==> src/rtl/hamming_pkg.sv <==
// rtl/hamming_pkg.sv - shared widths, channel and output-stage types for hamming_stream_ctrl
package hamming_pkg;

  localparam int DATA_W = 4;
  localparam int CODE_W = 7;
  localparam int SYN_W  = 3;

  typedef enum logic {
    CH_ENC = 1'b0,
    CH_DEC = 1'b1
  } ch_t;

  typedef enum logic {
    OUT_EMPTY = 1'b0,
    OUT_FULL  = 1'b1
  } out_state_t;

endpackage

==> src/rtl/hamming_rr_arb2.sv <==
// rtl/hamming_rr_arb2.sv - two-requester round-robin arbiter; req[0]=encode, req[1]=decode
module hamming_rr_arb2
  import hamming_pkg::*;
(
  input  logic       clk,
  input  logic       rst_n,
  input  logic [1:0] req,
  input  logic       advance,
  output logic [1:0] grant,
  output ch_t        last_grant
);

  // On a tie the channel that was not served last wins.
  always_comb begin
    grant = req;
    if (req == 2'b11) begin
      grant = (last_grant == CH_DEC) ? 2'b01 : 2'b10;
    end
  end

  always_ff @(posedge clk) begin
    if (!rst_n) begin
      last_grant <= CH_DEC;
    end else if (advance && (grant != 2'b00)) begin
      last_grant <= grant[1] ? CH_DEC : CH_ENC;
    end
  end

endmodule

==> src/rtl/hamming_stream_ctrl.sv <==
// rtl/hamming_stream_ctrl.sv - shared Hamming(7,4) encode/decode scheduler; HAMMING_ERR_CNT_EN adds err_clr/err_count
module hamming_stream_ctrl
  import hamming_pkg::*;
#(
  parameter int CNT_W = 8
) (
  input  logic              clk,
  input  logic              rst_n,
  input  logic              enc_valid,
  output logic              enc_ready,
  input  logic [DATA_W-1:0] enc_data,
  input  logic              dec_valid,
  output logic              dec_ready,
  input  logic [CODE_W-1:0] dec_code,
`ifdef HAMMING_ERR_CNT_EN
  input  logic              err_clr,
  output logic [CNT_W-1:0]  err_count,
`endif
  output logic              out_valid,
  input  logic              out_ready,
  output logic              out_is_dec,
  output logic [CODE_W-1:0] out_word,
  output logic              out_err
);

  out_state_t        state;
  out_state_t        state_nxt;
  logic              can_accept;
  logic [1:0]        grant;
  ch_t               last_grant;
  logic              xfer;
  logic [CODE_W-1:0] enc_code;
  logic [SYN_W-1:0]  syn;
  logic [CODE_W-1:0] fixed_code;
  logic [DATA_W-1:0] dec_data;
  logic [CODE_W-1:0] res_word;
  logic              res_err;

  // Encoder: c = {d3, d2, d1, p4, d0, p2, p1}
  always_comb begin
    enc_code = {enc_data[3], enc_data[2], enc_data[1],
                enc_data[1] ^ enc_data[2] ^ enc_data[3],
                enc_data[0],
                enc_data[0] ^ enc_data[2] ^ enc_data[3],
                enc_data[0] ^ enc_data[1] ^ enc_data[3]};
  end

  // Decoder: the syndrome names the 1-based position of a single flipped bit.
  always_comb begin
    syn = {dec_code[3] ^ dec_code[4] ^ dec_code[5] ^ dec_code[6],
           dec_code[1] ^ dec_code[2] ^ dec_code[5] ^ dec_code[6],
           dec_code[0] ^ dec_code[2] ^ dec_code[4] ^ dec_code[6]};
    fixed_code = dec_code;
    for (int i = 0; i < CODE_W; i++) begin
      if (syn == SYN_W'(i + 1)) begin
        fixed_code[i] = ~dec_code[i];
      end
    end
    dec_data = {fixed_code[6], fixed_code[5], fixed_code[4], fixed_code[2]};
  end

  hamming_rr_arb2 u_arb (
    .clk        (clk),
    .rst_n      (rst_n),
    .req        ({dec_valid, enc_valid}),
    .advance    (xfer),
    .grant      (grant),
    .last_grant (last_grant)
  );

  assign can_accept = (state == OUT_EMPTY) || out_ready;
  assign enc_ready  = rst_n && can_accept && grant[0];
  assign dec_ready  = rst_n && can_accept && grant[1];
  assign xfer       = (enc_valid && enc_ready) || (dec_valid && dec_ready);

  assign res_word = grant[1] ? {3'b000, dec_data} : enc_code;
  assign res_err  = grant[1] && (syn != '0);

  always_ff @(posedge clk) begin
    if (!rst_n) begin
      state <= OUT_EMPTY;
    end else begin
      state <= state_nxt;
    end
  end

  always_comb begin
    state_nxt = state;
    case (state)
      OUT_EMPTY: if (xfer) state_nxt = OUT_FULL;
      OUT_FULL:  if (out_ready && !xfer) state_nxt = OUT_EMPTY;
      default:   state_nxt = OUT_EMPTY;
    endcase
  end

  assign out_valid = (state == OUT_FULL);

  always_ff @(posedge clk) begin
    if (!rst_n) begin
      out_word   <= '0;
      out_is_dec <= 1'b0;
      out_err    <= 1'b0;
    end else if (xfer) begin
      out_word   <= res_word;
      out_is_dec <= grant[1];
      out_err    <= res_err;
    end
  end

`ifdef HAMMING_ERR_CNT_EN
  always_ff @(posedge clk) begin
    if (!rst_n) begin
      err_count <= '0;
    end else if (err_clr) begin
      err_count <= '0;
    end else if (xfer && res_err && (err_count != {CNT_W{1'b1}})) begin
      err_count <= err_count + 1'b1;
    end
  end
`endif

endmodule

==> config.mk <==
export PLATFORM = asap7
export DESIGN_NAME = hamming_stream_ctrl
export DESIGN_NICKNAME = d
export VERILOG_FILES = /design/src/rtl/hamming_pkg.sv /design/src/rtl/hamming_rr_arb2.sv /design/src/rtl/hamming_stream_ctrl.sv
export SDC_FILE = /design/constraint.sdc
export NUM_CORES = 1
export LEC_CHECK = 0
export ABC_AREA = 1
export BUFFER_PORTS_ARGS = -buffer_cell BUFx2_ASAP7_75t_R
export CORE_ASPECT_RATIO = 1.2
export CORE_MARGIN = 1
export CORE_UTILIZATION = 30
export CORNER = BC
export DETAILED_ROUTE_END_ITERATION = 6
export GPL_ROUTABILITY_DRIVEN = 0
export HOLD_SLACK_MARGIN = 15.0
export PLACE_DENSITY = 0.63
export SYNTH_ARGS = -nofsm -noshare
export SYNTH_HDL_FRONTEND = slang
export SYNTH_SLANG_ARGS = --single-unit
==> constraint.sdc <==
# times in ps, capacitances in fF
create_clock -name clk -period 500 [get_ports clk]
set_input_delay 0 -clock clk [delete_from_list [all_inputs] [get_ports clk]]
set_output_delay 0 -clock clk [all_outputs]
set_load 2 [all_outputs]
* Word-level counts from Yosys, hierarchy flattened *
Index checks and enable logic that the tools add are counted.

storage, ports and cells
  register bits = 11
  bits of input ports = 16
  logic and storage cells = 54

cells by class
  eq/ne operators = 5
  muxes and demuxes = 11
  bitwise gates (word level) = 20
  reduce and logical (&&, ||, !) cells = 13

operator list
  operator            count
  $xor 1x1->1         15
  $eq 3x3->1 const B  3
  $logic_and 1x1->1   8
  $mux 1              7
  $mux 7              1
  $not 1->1           5
  $mux 2              2
  $eq 3x2->1 const B  1
  $reduce_bool 3->1   1
  $eq 2x2->1 const B  1
  $logic_or 1x1->1    2
  $pmux 1 s2          1
  $reduce_bool 2->1   1
  $logic_not 1->1     1

* Depth between registers and ports, before layout *
Gate-level depths: netlist of run 1.

  depth in word-level cells = 10
  depth in mapped cells = 9
  depth with buffers taken out = 8

* Cells and area by module *
From an unflattened synthesis of run 1, not the netlist that was laid out.

unflattened totals
  cells, all modules = 104
  area, all modules = 12.641 sq um

modules (own cells, without submodules)
  module               instances  cells an instance  area an instance (sq um)
  hamming_stream_ctrl  1          94                 11.518
  hamming_rr_arb2      1          10                 1.123

* Worst setup path before layout of run 1 *
No wires, ideal clock.

  kind = register to register
  from = reg state, in the netlist out_valid
  to = reg out_word[1]
  arrival time = 153.3 ps
  data required time = 484.8 ps
  slack = 331.5 ps
  stages on the path, launching flop included = 10
  buffers on the path = 1
  clock period less this slack = 168.5 ps
  cells stage by stage = DFFHQNx1 NOR2x1 NOR2x1 INVx1 AO21x1 BUFx3 INVx3 OA21x2 OAI21x1 AOI21x1

on the way
  word-level cells in the longest chain between the ends = 6

ends and longest elaborated chain
  what                                         line                                                  source
  start, declared                              hamming_stream_ctrl.sv:26                             out_state_t state;
  start signal, assigned                       hamming_stream_ctrl.sv:83                             state <= state_nxt;
  $not 1->1 *                                  --
  $logic_or 1x1->1 *                           hamming_stream_ctrl.sv:71                             assign can_accept = (state == OUT_EMPTY) || out_ready;
  $logic_and 1x1->1 *                          hamming_stream_ctrl.sv:72, hamming_stream_ctrl.sv:73
  $logic_and 1x1->1, on equally long branches  hamming_stream_ctrl.sv:72, hamming_stream_ctrl.sv:73
  $logic_and 1x1->1                            hamming_stream_ctrl.sv:74                             assign xfer = (enc_valid && enc_ready) || (dec_valid && dec_ready);
  $logic_or 1x1->1 *                           hamming_stream_ctrl.sv:74
  end signal, assigned                         hamming_stream_ctrl.sv:104                            out_word <= res_word;
  end, declared                                hamming_stream_ctrl.sv:22                             output logic [CODE_W-1:0] out_word,

Every way passes the cells marked *; elsewhere a longest branch is shown, timed or not.
A chain may end at the register's enable or synchronous reset.

* Worst setup path in the final report of run 1 *
Same ends and word-level chain as after synthesis.

==> results_dict.tcl, run 1 <==
set metrics [dict create \
    cp-end-kind "flip-flop" \
    syn_inst 96 \
    rsz0062_at_grt "no" \
    htreeDepth 1 \
    rows 25 \
    cellPowerDensity_nw_per_um2 6301 \
    setup_violations 0 \
    hp-class "input port to flip-flop" \
    critPathLaunch "out_valid" \
    netlist_area_um2 11.97 \
    drt_iter0_drc 23 \
    layout-drive-gt1-share 0.5800 \
    num_antenna_cells 0 \
    clkSinkCount 11 \
    grt_overflow_total 0 \
    grt_pass1_vias 1041 \
    clock_skew_ps 1.684 \
    fin_crit_sh 0.3598 \
    cts.path.max_buffers 2 \
    grt_pass1_wl_um 412 \
    ir_drop_mv 1.986 \
    whs_ps 18.61 \
    clk_latency_ps 30 \
    placed_cell_area_um2 15.16 \
    p_total_w 0.0001089 \
    cts_tree "built" \
    synth_top_area_cell "DFFHQNx1" \
    cts_setup_buffers 0 \
    synthesis.nets 112 \
    ys_seq_area_frac 0.2680 \
    r2r_setup_slack_ps 320 \
    final_cell_area_um2 17.28 \
    finalWorstPathRequiredPeriod_ps 179.9 \
    gr-usage-all-layers 0.04732 \
    die-area_um2 69.27 \
    synth_compound_area_frac 0.2473 \
    r2r-end "out_word[1]" \
    required_ps 523 \
    synthSimpleGateAreaFrac 0.1571 \
    worst-setup-path-type "flip-flop to flip-flop" \
    synth_comb_area_leader "compound AO/OA/AOI/OAI gates" \
    path_max_fanout 10 \
    outcome "complete, no violations" \
    hp-start "dec_code[5]" \
    synth_xor_area_frac 0.2302 \
    drv_cap 0 \
    synth-seq-cells 11 \
    hold_end "out_word[2]" \
    path_clk_slew_ps 16 \
    most-common-layout-cells "BUFx2, INVx1, XOR2x2, DFFHQNx1" \
    root_buffer "BUFx2" \
    portBuffers 27 \
    max_freq_ghz 5.559 \
    crit_arrival_ps 203 \
    hold_violations 0 \
    post_drt_wl_per_cell_um 1.165 \
    start_util 0.3098 \
    final_common_cell "BUFx2" \
    syn-mean-instance-area_um2 0.1247 \
    cts_resized 0 \
    maxSlewViolCount 0 \
    finalNetCount 167 \
    startpoint_type "flip-flop" \
    grt_max_degree 11 \
    min_delay_path_depth 6 \
    vias 949 \
    die_x_um 7.766 \
    syn2layout_area_growth_pct 44.34 \
    cts_buffers 3 \
    relSlewSlack 0.8112 \
    ant_nets 0 \
    core_um2 38.64 \
    dpl.hpwl_um 187.2 \
    firstDrtPassIters 3 \
    synth_area_leaders "DFFHQNx1, XOR2x2, INVx1, XNOR2x2, OA21x2" \
    yosysWarnings 1 \
    synth_top_area_share 0.2680 \
    routed_wl_um 233 \
    viasPerCell 4.745 \
    synth-adder-area-share 0 \
    tns_ps 0 \
    num_io_pins 28 \
    rr_startpoint "out_valid" \
    chipHeight_um 8.919 \
    worst_pin_slew_ps 60.43 \
    ys_types 24 \
    drc 0 \
    rr_worst_depth 8 \
    p_leak_nw 10.34 \
]
-- cells by family after synthesis --
group | after synthesis
and+or+nand+nor | 19
buffers and inverters | 22
DFF | 11
AOI/OAI and AO/OA | 27
xor gates and xnor gates | 17
-- power breakdown --
group | internal [W] | switching, W
Clock | 0.0000106 | 0.0000113
Combinational | 0.0000255 | 0.0000236
Sequential | 0.0000367 | 0.00000120
Total | 0.0000728 | 0.0000361
-- per-layer routing --
| metal | vias up | routed length (um) | share of wire | global-route usage |
|---|---|---|---|---|
| M1 | 409 | - | - | - |
| M2 | 471 | 83 | 0.36 | 0.08827 |
| M3 | 56 | 113 | 0.48 | 0.09704 |
| M4 | 13 | 25 | 0.11 | 0.02195 |
| M5 | 0 | 11 | 0.047 | 0.02307 |
| M6 | 0 | 0 | 0 | 0 |
| M7 | - | 0 | 0 | 0 |
-- sequential cells by signal, indices dropped and copies added, names as in the netlist --
name	cells
out_err	1
out_is_dec	1
out_word	7
out_valid	1
u_arb.last_grant	1
-- critical path, cell delays in order, from the launching register on --
cell	delay, ps
DFFHQNx1	42
NOR2x1	14
NOR2x1	13
INVx1	14
AO21x1	38
INVx3	13
OA21x2	18
OAI21x1	8
AOI21x1	9
-- area by class of cell --
cell class / count / area, um^2
clock buffers: 4 / 0.2916
well taps: 50 / 1.458
fillers: 205 / 21.36
inverters: 20 / 0.9331
repair buffers: 52 / 3.791
multi-input cells: 63 / 7.596
flip-flops and latches: 11 / 3.208
-- per-stage QoR --
| step | setup WS, ps | std cells | util |
|---|---|---|---|
| finish | 320.1 | 200 | 0.4472 |
| global route | 313.2 | 200 | 0.4472 |
| global placement | 320.9 | 171 | 0.3925 |
| CTS | 320.2 | 200 | 0.4472 |
| floorplan | 331.5 | 96 | - |
| detailed placement | 318.0 | 171 | 0.3925 |
-- cells in the mapped netlist (all sizes together) --
master / count
OA21: 6
AO21: 6
AO221: 1
NOR3: 1
INV: 20
AND2: 4
AOI21: 5
XOR2: 11
BUF: 2
AND3: 1
NAND2: 6
AO22: 3
AO32: 1
DFFHQN: 11
OAI21: 5
XNOR2: 6
NOR2: 6
AND4: 1
-- worst max-delay path by stage --
stage	endpoint	slack [ps]	cells after the start
2_1_floorplan	out_word[1]	332	9
3_3_place_gp	out_word[1]	321	8
3_5_place_dp	out_word[1]	318	8
4_1_cts	out_word[1]	320	8
5_1_grt	out_word[1]	313	8
6_report	out_word[1]	320	8
-- repair_timing --
item,CTS,global route
hold buffers,25,0
endpoints found under the hold margin,11,0
setup endpoints to repair,0,0
Power figures use the tool's default switching activity.
==> inputs of run 2 (changes only) <==
PLACE_DENSITY = 0.65   (was 0.63)
clock period = 150 ps   (was 500 ps; I/O delays follow)
==> run 2 against run 1 <==
  * The flow now finishes with violations (negative setup slack)
  * Final cell count grew 4.5%
  * Maximum frequency increased by 16%
  * Register-to-register slack worse by 320 ps
  * Global-route usage rose by 0.47 points
  * Sequential power increased to 3.3 times the previous value
  * Critical path depth shrank 1
  * Core utilization grew 2.6 points
  * Routed wire length grew 10%
  * Flip-flop and latch count unchanged
  * Critical endpoint is now out_word[2]
  * Clock skew hardly changed
  * Combinational power rose to 3.7 times the previous value
==> results_dict.tcl, run 2 (synthesized netlist as in run 1, its figures left out) <==
set metrics [dict create \
    pre_cts_ws_ps -10.97 \
    portBuffers 27 \
    ant_nets 0 \
    rows 25 \
    die_x_um 7.766 \
    outcome "finished with violations" \
    clk_latency_ps 30 \
    num_antenna_cells 0 \
    chipHeight_um 8.919 \
    fin_ws_ps -4.509 \
    maxSlewViolCount 0 \
    grt_pass1_vias 1046 \
    syn2layout_area_growth_pct 52.86 \
    required_ps 172 \
    gr-usage-all-layers 0.05202 \
    worst_pin_slew_ps 30.11 \
    violations "negative setup slack" \
    finalWorstPathRequiredPeriod_ps 154.5 \
    cellPowerDensity_nw_per_um2 20900 \
    worst-setup-path-type "flip-flop to flip-flop" \
    htreeDepth 1 \
    drc 0 \
    drv_cap 0 \
    start_util 0.3098 \
    most-common-layout-cells "BUFx2, INVx1, BUFx3" \
    layout-drive-gt1-share 0.6226 \
    ir_drop_mv 7.477 \
    cts_tree "built" \
    dpl.hpwl_um 201.6 \
    cts_buffers 3 \
    final_common_cell "BUFx2" \
    rsz0062_at_grt "yes" \
    finalNetCount 176 \
    drt_iter0_drc 11 \
    max_freq_ghz 6.472 \
    path_max_fanout 6 \
    hold_violations 0 \
    core_um2 38.64 \
    fin_crit_sh 1.030 \
    grt_max_degree 10 \
    root_buffer "BUFx2" \
    viasPerCell 4.742 \
    firstDrtPassIters 2 \
    num_io_pins 28 \
    relSlewSlack 0.9059 \
    startpoint_type "flip-flop" \
    p_total_w 0.0003825 \
    clkSinkCount 11 \
    crit_arrival_ps 176 \
    post_drt_wl_per_cell_um 1.230 \
    hp-class "input port to flip-flop" \
    setup_violations 9 \
    cp-end-kind "flip-flop" \
    p_leak_nw 11.28 \
    clock_skew_ps 1.678 \
    whs_ps 15.39 \
    die-area_um2 69.27 \
    grt_pass1_wl_um 454 \
    routed_wl_um 257 \
    largest_reg_flops 7 \
    vias 991 \
    fin_util 0.4736 \
    path_clk_slew_ps 17 \
    cts.path.max_buffers 2 \
    num-fill-cells 212 \
    grt_overflow_total 0 \
    regMostFlops "out_word" \
]
-- run 2: repair_timing --
action | 4_1_cts | 5_1_grt
pin swaps | 3 | 3
hold buffers | 22 | 0
endpoints found under the hold margin | 11 | 0
cloned | 0 | 0
endpoints found under the setup margin | 10 | 10
gates resized for setup | 6 | 0
setup buffers | 2 | 0
-- run 2: per-stage QoR --
step                      cell area, um^2  cells  setup TNS, ps
after detailed placement            16.07    181         -72.71
after floorplan                     12.06     96         -10.45
after global placement              16.07    181         -39.99
final                               18.30    209         -24.51
after global routing                18.30    209         -69.59
after CTS                           18.30    209         -23.90
-- run 2: final cells by class --
class                           count  area, um^2  area share
Multi-Input combinational cell     63       7.669      0.4191
Sequential cell                    11       3.208      0.1753
Clock buffer                        4      0.2916     0.01594
Inverter                           20      0.9623     0.05259
Timing Repair Buffer               61       4.709      0.2574
Tap cell                           50       1.458     0.07968
-- run 2: metal layers --
layer / global-route usage / wire, um / part of all wire / vias up
M1: - / - / - / 425
M2: 0.1026 / 100 / 0.39 / 510
M3: 0.1072 / 127 / 0.49 / 43
M4: 0.01707 / 18 / 0.070 / 13
M5: 0.02556 / 11 / 0.043 / 0
M6: 0 / 0 / 0 / 0
M7: 0 / 0 / 0 / -
-- run 2: worst paths after layout --
kind,startpoint,to,slack (ps),depth (start not counted)
max,out_valid,out_word[2],-5,7
min,enc_valid,out_word[2],15,6
max reg2reg,out_valid,out_word[2],-5,7
min reg2reg,out_word[3],out_word[3],46,2
-- run 2: worst max-delay path, cell delays in order (launching register included) --
cell	delay, ps
DFFHQNx1	43
NOR2x1	14
NOR2x1	13
INVx2	7
AO21x2	24
BUFx6f	16
AO21x1	17
AOI21x1	10
-- run 2: report_power, final --
group          switching [W]  internal (W)
Clock              0.0000400     0.0000354
Sequential        0.00000400      0.000122
Combinational      0.0000831     0.0000979
Total               0.000127      0.000255
==> inputs of run 3 (changes only) <==
PLACE_DENSITY = 0.57   (was 0.65)
==> run 3 against run 2 <==
  * The run still ends with negative setup slack unresolved
  * Final area about the same
  * Via count down 3.0%
  * Clock skew about the same
  * Combinational power about the same
  * Die area unchanged
  * Routed wire length down 6.2%
  * First-iteration DRC count down 82%
==> results_dict.tcl, run 3 (synthesized netlist as in run 1, its figures left out) <==
set metrics [dict create \
    hold_violations 0 \
    firstDrtPassIters 2 \
    pre_cts_ws_ps -8.234 \
    regMostFlops "out_word" \
    critPathLaunch "out_valid" \
    grt_pass1_vias 1020 \
    final_common_cell "BUFx2" \
    num_io_pins 28 \
    cellPowerDensity_nw_per_um2 20780 \
    grt_max_degree 10 \
    ant_nets 0 \
    cts_buffers 3 \
    most-common-layout-cells "BUFx2, INVx1, BUFx3" \
    portBuffers 27 \
    cts_tree "built" \
    die-area_um2 69.27 \
    drc 0 \
    relSlewSlack 0.9072 \
    worstSetupEndpoint "out_word[4]" \
    finalNetCount 176 \
    num-fill-cells 206 \
    largest_reg_flops 7 \
    routed_wl_um 241 \
    layout-drive-gt1-share 0.6226 \
    crit_arrival_ps 178 \
    maxSlewViolCount 0 \
    p_total_w 0.0003805 \
    violations "negative setup slack" \
    chipHeight_um 8.919 \
    clk_latency_ps 30 \
    fin_ws_ps -0.4536 \
    max_freq_ghz 6.647 \
    startpoint_type "flip-flop" \
    dpl.hpwl_um 197.9 \
    setup_violations 2 \
    worst_pin_slew_ps 29.68 \
    drt_iter0_drc 2 \
    drv_cap 0 \
    path_clk_slew_ps 16 \
    rows 25 \
    syn2layout_area_growth_pct 52.99 \
    r2r_setup_slack_ps -0.5 \
    multi_input_area_um2 7.669 \
    hp-class "input port to flip-flop" \
    ir_drop_mv 6.117 \
    tns_ps -0.8405 \
    worst-setup-path-type "flip-flop to flip-flop" \
    seq_area_um2 3.208 \
    clkSinkCount 11 \
    viasPerCell 4.598 \
    htreeDepth 1 \
    vias 961 \
    rsz0062_at_grt "yes" \
    num_antenna_cells 0 \
    r2r-end "out_word[4]" \
    root_buffer "BUFx2" \
    die_x_um 7.766 \
    post_drt_wl_per_cell_um 1.153 \
    gr-usage-all-layers 0.04797 \
    grt_overflow_total 0 \
    core_um2 38.64 \
    cp-end-kind "flip-flop" \
    path_max_fanout 6 \
    required_ps 177 \
    outcome "finished with violations" \
    p_leak_nw 11.30 \
    start_util 0.3098 \
    clock_skew_ps 1.636 \
    fin_crit_sh 1.003 \
    rr_worst_depth 7 \
    finalWorstPathRequiredPeriod_ps 150.5 \
    cts.path.max_buffers 2 \
    rr_startpoint "out_valid" \
    grt_pass1_wl_um 419 \
]
==> run 3: cell types whose count changed in the layout (fill, tap and decap cells not counted) <==
| cell | before | now |
|---|---|---|
| BUFx2 | 51 | 50 |
| BUFx3 | 13 | 14 |
==> run 3: cell type report <==
| class | count | share of cell area |
|---|---|---|
| clock buffers | 4 | 0.01592 |
| inverters | 20 | 0.05255 |
| multi-input cells | 63 | 0.4188 |
| flip-flops and latches | 11 | 0.1752 |
| well taps | 50 | 0.07962 |
| repair buffers | 61 | 0.2580 |
==> run 3: what timing repair did <==
item,CTS,global route
endpoints found under the setup margin,8,10
setup buffers,1,1
pin swaps,2,3
cloned,0,0
hold buffers,21,0
endpoints found under the hold margin,11,0
gates resized for setup,4,2
==> run 3: per-stage QoR <==
stage	hold slack (ps)	instances	instance area [um^2]	utilization
5_1_grt	16.39	209	18.31	0.4740
3_3_place_gp	20.08	182	16.15	0.4181
3_5_place_dp	19.63	182	16.15	0.4181
4_1_cts	15.13	208	18.20	0.4709
2_1_floorplan	0.2333	96	12.06	-
6_report	15.73	209	18.31	0.4740
==> run 3: worst min-delay path by stage <==
stage | start | to | slack, ps | depth (start not counted)
3_5_place_dp | enc_data[0] | out_word[2] | 20 | 3
6_report | enc_valid | out_word[2] | 16 | 6
5_1_grt | enc_valid | out_word[2] | 16 | 6
3_3_place_gp | enc_data[0] | out_word[2] | 20 | 3
4_1_cts | enc_valid | out_word[2] | 15 | 6
2_1_floorplan | rst_n | out_err | 0.2 | 1
==> run 3: power breakdown <==
group / internal (W) / leakage (nW) / total (W) / switching [W]
Combinational: 0.0000981 / 9.37 / 0.000181 / 0.0000825
Clock: 0.0000354 / 0.174 / 0.0000737 / 0.0000383
Sequential: 0.000122 / 1.76 / 0.000126 / 0.00000405
==> run 3: worst max-delay path, cell delays in order, from the launching register on <==
cell	delay, ps
DFFHQNx1	42
NOR2x1	13
NOR2x1	13
INVx2	7
AO21x2	24
BUFx6f	16
AO22x1	17
AND2x2	14
==> run 3: per-layer routing <==
layer / routed length [um] / part of all wire / global-route usage / up-vias
M4: 18 / 0.075 / 0.01341 / 12
M5: 12 / 0.050 / 0.02868 / 0
M1: - / - / - / 427
M6: 0 / 0 / 0 / 0
M7: 0 / 0 / 0 / -
M3: 119 / 0.49 / 0.09982 / 41
M2: 91 / 0.38 / 0.09111 / 481
